--- config.mk ---
export PLATFORM = ihp-sg13g2
export DESIGN_NAME = comparator3_sequencer
export DESIGN_NICKNAME = d
export VERILOG_FILES = /design/src/rtl/comparator3_sequencer.sv
export SDC_FILE = /design/constraint.sdc
export NUM_CORES = 1
export LEC_CHECK = 0
export ABC_AREA = 1
export CELL_PAD_IN_SITES_DETAIL_PLACEMENT = 0
export CELL_PAD_IN_SITES_GLOBAL_PLACEMENT = 1
export CORE_MARGIN = 30
export CORE_UTILIZATION = 52
export DETAILED_ROUTE_END_ITERATION = 6
export DONT_BUFFER_PORTS = 1
export HOLD_SLACK_MARGIN = 0.06
export PLACE_DENSITY_LB_ADDON = 0.1
export SYNTH_ARGS = -nofsm -noshare
export SYNTH_HDL_FRONTEND = slang
export SYNTH_SLANG_ARGS = --single-unit
--- constraint.sdc ---
create_clock -name clk -period 1.7 [get_ports clk]
set_input_delay 0.085 -clock clk [delete_from_list [all_inputs] [get_ports clk]]
set_output_delay 0.085 -clock clk [all_outputs]
set_load 0.01 [all_outputs]
--- src/rtl/comparator3_sequencer.sv ---
// comparator3_sequencer
//   Multi-cycle magnitude compare of two WIDTH-bit operands using one shared,
//   external 3-bit comparator3 slice. Chunks are processed LSB first; each
//   slice reply {lt,et,gt} becomes the cascade input {l,e,g} of the next chunk.
//
//   Parameters:
//     WIDTH  operand width, a multiple of 3 and >= 3 (elaboration error otherwise)
//
//   Configuration macro:
//     SIGNED_COMPARE_EN  when defined, operands are two's complement: bit 2 of
//                        both slice operands is inverted on the last chunk.
//
//   Ports:
//     clk, rst                  clock, asynchronous active-high reset
//     start, op_a, op_b         request and operands (sampled only in IDLE)
//     busy, done                running flag, one-cycle result-valid pulse
//     lt, eq, gt, err           result flags and non-one-hot slice reply flag
//     cmp_a, cmp_b              chunk operands driven to the slice
//     cmp_l, cmp_e, cmp_g       cascade inputs driven to the slice
//     cmp_lt, cmp_et, cmp_gt    same-cycle slice reply
module comparator3_sequencer #(
  parameter int unsigned WIDTH = 12
) (
  input  logic             clk,
  input  logic             rst,
  input  logic             start,
  input  logic [WIDTH-1:0] op_a,
  input  logic [WIDTH-1:0] op_b,
  output logic             busy,
  output logic             done,
  output logic             lt,
  output logic             eq,
  output logic             gt,
  output logic             err,
  output logic [2:0]       cmp_a,
  output logic [2:0]       cmp_b,
  output logic             cmp_l,
  output logic             cmp_e,
  output logic             cmp_g,
  input  logic             cmp_lt,
  input  logic             cmp_et,
  input  logic             cmp_gt
);

  localparam int unsigned CHUNKS = WIDTH / 3;
  localparam int unsigned IDX_W  = (CHUNKS > 1) ? $clog2(CHUNKS) : 1;

  localparam logic [IDX_W-1:0] LAST_IDX  = IDX_W'(CHUNKS - 1);
  localparam logic [2:0]       CASC_INIT = 3'b010;

  localparam logic [1:0] ST_IDLE = 2'd0;
  localparam logic [1:0] ST_RUN  = 2'd1;
  localparam logic [1:0] ST_DONE = 2'd2;

  // Reject operand widths that do not split into whole 3-bit chunks
  generate
    if (((WIDTH % 3) != 0) || (WIDTH < 3)) begin : g_bad_width
      $error("comparator3_sequencer: WIDTH must be a multiple of 3 and >= 3");
    end
  endgenerate

  logic [1:0]       state_q;
  logic [1:0]       state_d;
  logic [IDX_W-1:0] idx_q;
  logic [2:0]       casc_q;
  logic [WIDTH-1:0] a_q;
  logic [WIDTH-1:0] b_q;

  logic             accept_c;
  logic             last_c;
  logic [2:0]       reply_c;
  logic             reply_onehot_c;

  logic [IDX_W-1:0] drv_idx_c;
  logic [WIDTH-1:0] a_shift_c;
  logic [WIDTH-1:0] b_shift_c;
  logic [2:0]       chunk_a_c;
  logic [2:0]       chunk_b_c;

  // Next-state logic
  always_comb begin
    state_d  = state_q;
    accept_c = 1'b0;
    last_c   = (idx_q == LAST_IDX);
    case (state_q)
      ST_IDLE: begin
        if (start) begin
          state_d  = ST_RUN;
          accept_c = 1'b1;
        end
      end
      ST_RUN: begin
        if (last_c) begin
          state_d = ST_DONE;
        end
      end
      ST_DONE: state_d = ST_IDLE;
      default: state_d = ST_IDLE;
    endcase
  end

  // Slice reply classification
  always_comb begin
    reply_c        = {cmp_lt, cmp_et, cmp_gt};
    reply_onehot_c = (reply_c == 3'b100) || (reply_c == 3'b010) || (reply_c == 3'b001);
  end

  // Slice drive: outside RUN the slice sees chunk 0 with a neutral cascade
  always_comb begin
    drv_idx_c = (state_q == ST_RUN) ? idx_q : '0;
    a_shift_c = a_q >> (3 * drv_idx_c);
    b_shift_c = b_q >> (3 * drv_idx_c);
    chunk_a_c = a_shift_c[2:0];
    chunk_b_c = b_shift_c[2:0];
`ifdef SIGNED_COMPARE_EN
    // Sign-offset mapping: flipping the sign bit turns a signed compare of
    // the top chunk into an unsigned one.
    if ((state_q == ST_RUN) && (idx_q == LAST_IDX)) begin
      chunk_a_c[2] = ~chunk_a_c[2];
      chunk_b_c[2] = ~chunk_b_c[2];
    end
`else
    chunk_a_c = chunk_a_c;
    chunk_b_c = chunk_b_c;
`endif
  end

  assign cmp_a = chunk_a_c;
  assign cmp_b = chunk_b_c;
  assign cmp_l = (state_q == ST_RUN) ? casc_q[2] : CASC_INIT[2];
  assign cmp_e = (state_q == ST_RUN) ? casc_q[1] : CASC_INIT[1];
  assign cmp_g = (state_q == ST_RUN) ? casc_q[0] : CASC_INIT[0];

  // State register
  always_ff @(posedge clk or posedge rst) begin
    if (rst) begin
      state_q <= ST_IDLE;
    end else begin
      state_q <= state_d;
    end
  end

  // Datapath and registered outputs
  always_ff @(posedge clk or posedge rst) begin
    if (rst) begin
      idx_q  <= '0;
      casc_q <= CASC_INIT;
      a_q    <= '0;
      b_q    <= '0;
      busy   <= 1'b0;
      done   <= 1'b0;
      lt     <= 1'b0;
      eq     <= 1'b0;
      gt     <= 1'b0;
      err    <= 1'b0;
    end else begin
      busy <= (state_d == ST_RUN);
      done <= (state_d == ST_DONE);
      if (accept_c) begin
        a_q    <= op_a;
        b_q    <= op_b;
        idx_q  <= '0;
        casc_q <= CASC_INIT;
        err    <= 1'b0;
      end else if (state_q == ST_RUN) begin
        casc_q <= reply_c;
        idx_q  <= last_c ? '0 : idx_q + IDX_W'(1);
        if (!reply_onehot_c) begin
          err <= 1'b1;
        end
        // Final slice reply is the overall result
        if (last_c) begin
          lt <= cmp_lt;
          eq <= cmp_et;
          gt <= cmp_gt;
        end
      end
    end
  end

endmodule

==> results of run 1 <==
[worst reg2reg max path: cells and delay by family, from the launching register on]
kind | cells | stage delay, ns
and+or+nand+nor | 1 | 0.28
DFF | 1 | 0.26
buffers and inverters | 1 | 0.26
muxes | 1 | 0.21
[cell type report]
class | instances | area, µm²
multi-input combinational | 107 | 1152
fill | 266 | 2063
inverter | 15 | 87.09
clock inverter | 5 | 27.22
timing repair buffer | 42 | 558.8
sequential | 35 | 1715
clock buffer | 9 | 130.6
[metrics by stage]
| step | std cells | instance area (µm²) | hold slack, ns | util, % | setup WS, ns |
|---|---|---|---|---|---|
| floorplan | 161 | 3034 | 0.1665 | - | 0.7997 |
| global placement | 171 | 3055 | 0.1709 | 53.29 | 0.5846 |
| detailed placement | 171 | 3055 | 0.1744 | 53.29 | 0.5671 |
| CTS | 213 | 3671 | 0.09012 | 64.02 | 0.3550 |
| global route | 213 | 3671 | 0.1254 | 64.02 | 0.2747 |
| finish | 213 | 3671 | 0.09263 | 64.02 | 0.3969 |
[per-layer routing]
layer | vias to the layer above | GRT usage, % | part of all wire [%]
Metal5 | - | 0 | 0
Metal4 | 0 | 0 | 0.50
Metal3 | 8 | 7.165 | 43
Metal1 | 655 | - | -
Metal2 | 553 | 12.34 | 56
[final timing paths]
kind / from / end / slack (ns) / cells after the start
worst min register to register: casc_q[0] / casc_q[0] / 0.29 / 2
worst max register to register: done / b_q[1] / 0.57 / 3
max in group asynchronous: rst / b_q[3] / 0.73 / 4
min in group asynchronous: rst / b_q[10] / 0.45 / 2
worst min-delay path: cmp_gt / err / 0.09 / 4
worst max-delay path: state_q[0] / cmp_b[2] / 0.40 / 5
[cell families (layout without fill, tap and decap cells)]
group	Yosys count	in the layout	synth area share [%]
AO/OA/AOI/OAI	17	17	6.219
buffers and inverters	19	71	5.502
AND/OR/NAND/NOR	70	70	19.80
multiplexers	20	20	11.96
flip-flops	35	35	56.52
[sequential cells by signal, summed over array words and instances, names as in the netlist]
signal   flops
a_q         12
b_q         12
casc_q       3
done         1
eq           1
err          1
gt           1
idx_q        2
lt           1
state_q      1
[cell usage after synthesis]
cell type	n	share of area (%)
a21oi_1	1	0.30
a21oi_2	6	2.9
a22oi_1	1	0.36
buf_2	1	0.30
buf_8	3	2.3
dfrbpq_1	35	57
inv_1	14	2.5
inv_4	1	0.36
mux2_1	20	12
nand2_1	24	5.7
nand2_2	5	1.8
nand2b_1	11	3.3
nand3_1	7	2.1
nor2_1	10	2.4
nor2_2	3	1.1
nor2b_1	5	1.5
nor3_1	1	0.30
nor3_2	1	0.54
nor4_1	3	1.1
o21ai_1	9	2.7
[report_power, final]
group / switching (W) / internal, W
clock: 0.000191 / 0.000202
combinational: 0.000501 / 0.000437
sequential: 0.000174 / 0.00166
[timing repair]
item | 4_1_cts | 5_1_grt
hold buffers | 28 | 0
setup buffers | 0 | 0
hold endpoints to repair | 32 | 0
==> flow_summary.yaml, run 1 <==
die:
  die_h_um: 136.4
  rows: 20
  initial_core_util_pct: 52.91
  die-area_um2: 18600
  nWellTaps: 0
  coreArea_um2: 5734
  fp.dieW_um: 136.4
  io_pins: 45
setup_path:
  critPathSlowestCell: "dfrbpq_1"
  cp_top_family: "simple AND/OR/NAND/NOR gates"
  critPathBufInv: 1
  crit_path_start_kind: "flop"
  cp_slowest_stage_delay_ns: 0.27
  critical_path.cell_chain: "nand2_2 -> nor2_2 -> buf_1 -> a21oi_2 -> nand2_2"
  cp.arrival_ns: 1.22
  cp_max_fo: 8
  crit_required_ns: 1.62
  cp-end-kind: "output pin"
  cp_common_cell: "nand2_2"
  worstSetupPathType: "reg -> out"
place:
  routabilityCongestion: 0.4967
  port_buffers: 0
  place_hpwl_mm: 4.637
power:
  p_per_area_nw_per_um2: 862.7
  power_w: 0.003167
  irDropWorstVdd_uv: 6972
  leakagePower_nw: 159.0
synthesis:
  synth.ff_latch_count: 35
  synth_area_um2: 3034
  yosysWarnings: 1
  syn_inst: 161
  synthesis.nets: 191
  synth-seq-area-share_pct: 56.52
  synth.distinct_cells: 20
  syn_avg_cell_area_um2: 18.84
global_routing:
  grt_max_degree: 9
  grt_pass1_vias: 1349
  grt_usage_pct: 4.723
  globalRouteOverflowTotal: 0
  grt_pass1_wl_mm: 9.144
  antenna_found_initial: 0
sta:
  fin_crit_ns: 1.303
  fmax_mhz: 767.4
  post-route-period-util_pct: 76.66
  rsz0062_at_grt: "no"
  relSlewSlack_pct: 85.77
  drv_fanout: 0
  slew_violations: 0
  skew_ns: 0.002957
  setup_violations: 0
  hold_violations: 0
  final.setup.tns_ns: 0
  worst_pin_slew_ns: 0.3568
clock_tree:
  clk_latency_ns: 0.22
  ctsResizeCount: 0
  cts_root_buffer: "buf_4"
  clock-sinks: 35
  clk_pin_slew_worst_paths_ns: 0.04
  cts_buffers: 9
  htreeDepth: 3
  cts_tree: "done"
  clk_path_buf_depth: 2
route:
  avgRoutedWirePerCell_um: 27.95
  drt-initial-drc-count: 48
  drt_wl_total_mm: 5.953
  drtPass1Iterations: 4
  drt-metal2-wl_mm: 3.359
  dr_wl_metal3_mm: 2.563
  drcViolationCount: 0
  postRouteAntennaNets: 0
  viasPerCell: 5.709
  via_count: 1216
  metal4_length_um: 30
finish:
  antenna_cells: 0
  drive_gt1_share_pct: 11.74
  area_growth_pct: 20.99
  layout_commonest_cell: "dfrbpq_1"
  final_cell_mix: "dfrbpq_1, dlygate4sd3_1, nand2_1"
  nets: 240
run_status:
  status: "finished, final reports clean"
job:
  max_cap_viol_count: 0
hold_path:
  min_path_type: "in -> reg"
Power figures use the tool's default switching activity.
==> run 2, diff against run 1 <==
--- a/config.mk
+++ b/config.mk
@@ -9,7 +9,7 @@
 export CELL_PAD_IN_SITES_DETAIL_PLACEMENT = 0
 export CELL_PAD_IN_SITES_GLOBAL_PLACEMENT = 1
 export CORE_MARGIN = 30
-export CORE_UTILIZATION = 52
+export CORE_UTILIZATION = 48
 export DETAILED_ROUTE_END_ITERATION = 6
 export DONT_BUFFER_PORTS = 1
 export HOLD_SLACK_MARGIN = 0.06
==> constraint.sdc (replaced) <==
create_clock -name clk -period 1.2 [get_ports clk]
set_input_delay 0.06 -clock clk [delete_from_list [all_inputs] [get_ports clk]]
set_output_delay 0.06 -clock clk [all_outputs]
set_load 0.01 [all_outputs]
==> flow_summary.yaml, run 2 (synthesis results as in run 1) <==
clock_tree:
  htreeDepth: 3
  clk_pin_slew_worst_paths_ns: 0.04
  cts_buffers: 9
  clk_path_buf_depth: 2
  clock-sinks: 35
  clk_latency_ns: 0.22
  cts_tree: "done"
  cts_root_buffer: "buf_4"
sta:
  worst_pin_slew_ns: 0.3429
  fmax_mhz: 902.1
  skew_ns: 0.004522
  slew_violations: 0
  relSlewSlack_pct: 86.32
  fin_crit_ns: 1.109
  final.setup.tns_ns: 0
  post-route-period-util_pct: 92.38
  drv_fanout: 0
  setup_violations: 0
  hold_violations: 0
  rsz0062_at_grt: "no"
hold_path:
  whs_path_depth: 3
  holdPathEnd: "b_q[0]"
  min_path_type: "in -> reg"
  min_from: "start"
route:
  drcViolationCount: 0
  postRouteAntennaNets: 0
  avgRoutedWirePerCell_um: 28.26
  viasPerCell: 5.623
  via_count: 1209
  drt-initial-drc-count: 62
  drt_wl_total_mm: 6.076
  drtPass1Iterations: 4
setup_path:
  r2r_start: "done"
  cp_slowest_stage_delay_ns: 0.39
  cp.arrival_ns: 1.20
  critPathBufInv: 1
  cp_top_family: "buffers and inverters"
  reg2reg_to: "b_q[0]"
  crit_required_ns: 1.29
  rrSetupSlack_ns: 0.09
  crit_path_start_kind: "flop"
  critical_path.cell_chain: "nor3_2 -> nand2_1 -> dlygate4sd3_1 -> o21ai_1"
  worstSetupPathType: "reg -> reg"
  cp_max_fo: 8
  critPathSlowestCell: "dlygate4sd3_1"
  cp-end-kind: "flop"
  worstRegToRegCells: 4
finish:
  postLayoutCellArea_um2: 3712
  nets: 242
  layout_commonest_cell: "dfrbpq_1"
  area_growth_pct: 22.37
  drive_gt1_share_pct: 14.42
  fillers: 302
  final_cell_mix: "dfrbpq_1, dlygate4sd3_1, nand2_1"
  reg_top3: "a_q x12, b_q x12, casc_q x3"
  multi_input_area_um2: 1156
  antenna_cells: 0
  regArea_um2: 1716
  final_cells: 215
global_routing:
  grt_max_degree: 9
  grt_usage_pct: 4.431
  antenna_found_initial: 0
  grt_pass1_wl_mm: 9.144
  globalRouteOverflowTotal: 0
  grt_pass1_vias: 1277
place:
  numPlacedInstances: 171
  place_area_um2: 3075
  routabilityCongestion: 0.5025
  port_buffers: 0
  place_hpwl_mm: 4.719
die:
  initial_core_util_pct: 50.67
  io_pins: 45
  rows: 20
  coreArea_um2: 5988
  die-area_um2: 19460
  nWellTaps: 0
  die_h_um: 139.5
  fp.dieW_um: 139.5
power:
  irDropWorstVdd_uv: 13280
  leakagePower_nw: 170.6
  p_per_area_nw_per_um2: 1225
run_status:
  status: "finished, final reports clean"
job:
  max_cap_viol_count: 0
run 2: how the worst max path moves through the flow:
stage,start,endpoint,slack [ns],cells past startpoint
6_report,done,b_q[0],0.09,4
3_3_place_gp,state_q[0],a_q[11],0.20,3
2_1_floorplan,rst,a_q[0],0.32,1
4_1_cts,state_q[0],cmp_a[2],0.001,5
3_5_place_dp,state_q[0],b_q[1],0.18,3
5_1_grt,done,cmp_a[2],0.03,6
run 2: power by group:
group          internal (W)  switching [W]
registers           0.00236       0.000242
logic              0.000658       0.000729
clock network      0.000287       0.000275
total               0.00330        0.00125
run 2: layout make-up:
type	count	share of cell area [%]
clock buffers	9	3.519
repair buffers	44	16.03
clock inverters	5	0.7331
multi-input cells	107	31.13
inverters	15	2.346
flip-flops and latches	35	46.24
run 2: stage by stage:
stage	hold WS (ns)	total power (W)	util, %	setup slack (ns)
final	0.07800	0.004548	62.00	0.09147
after global routing	0.07585	0.004832	62.00	0.02797
after CTS	0.06981	0.004574	61.64	0.001478
after detailed placement	0.1489	0.003946	51.36	0.1848
after global placement	0.1458	0.003904	51.36	0.2043
after floorplan	0.1415	0.003618	-	0.3247
run 2: per-layer routing:
metal / GRT usage [%] / vias to the layer above / routed length [µm]
Metal1: - / 658 / -
Metal2: 11.22 / 534 / 3457
Metal3: 6.974 / 17 / 2574
Metal4: 0 / 0 / 44
Metal5: 0 / - / 0
run 2: worst register-to-register path, stage delays in order (launching register included):
cell and delay (ns):
dfrbpq_1 0.23, nor3_2 0.24, nand2_1 0.08, dlygate4sd3_1 0.39
o21ai_1 0.04
run 2: repair_timing:
action,CTS,global route
endpoints found under the hold margin,30,0
setup endpoints to repair,0,7
setup buffers,0,2
resized for setup,0,2
hold buffers,28,0
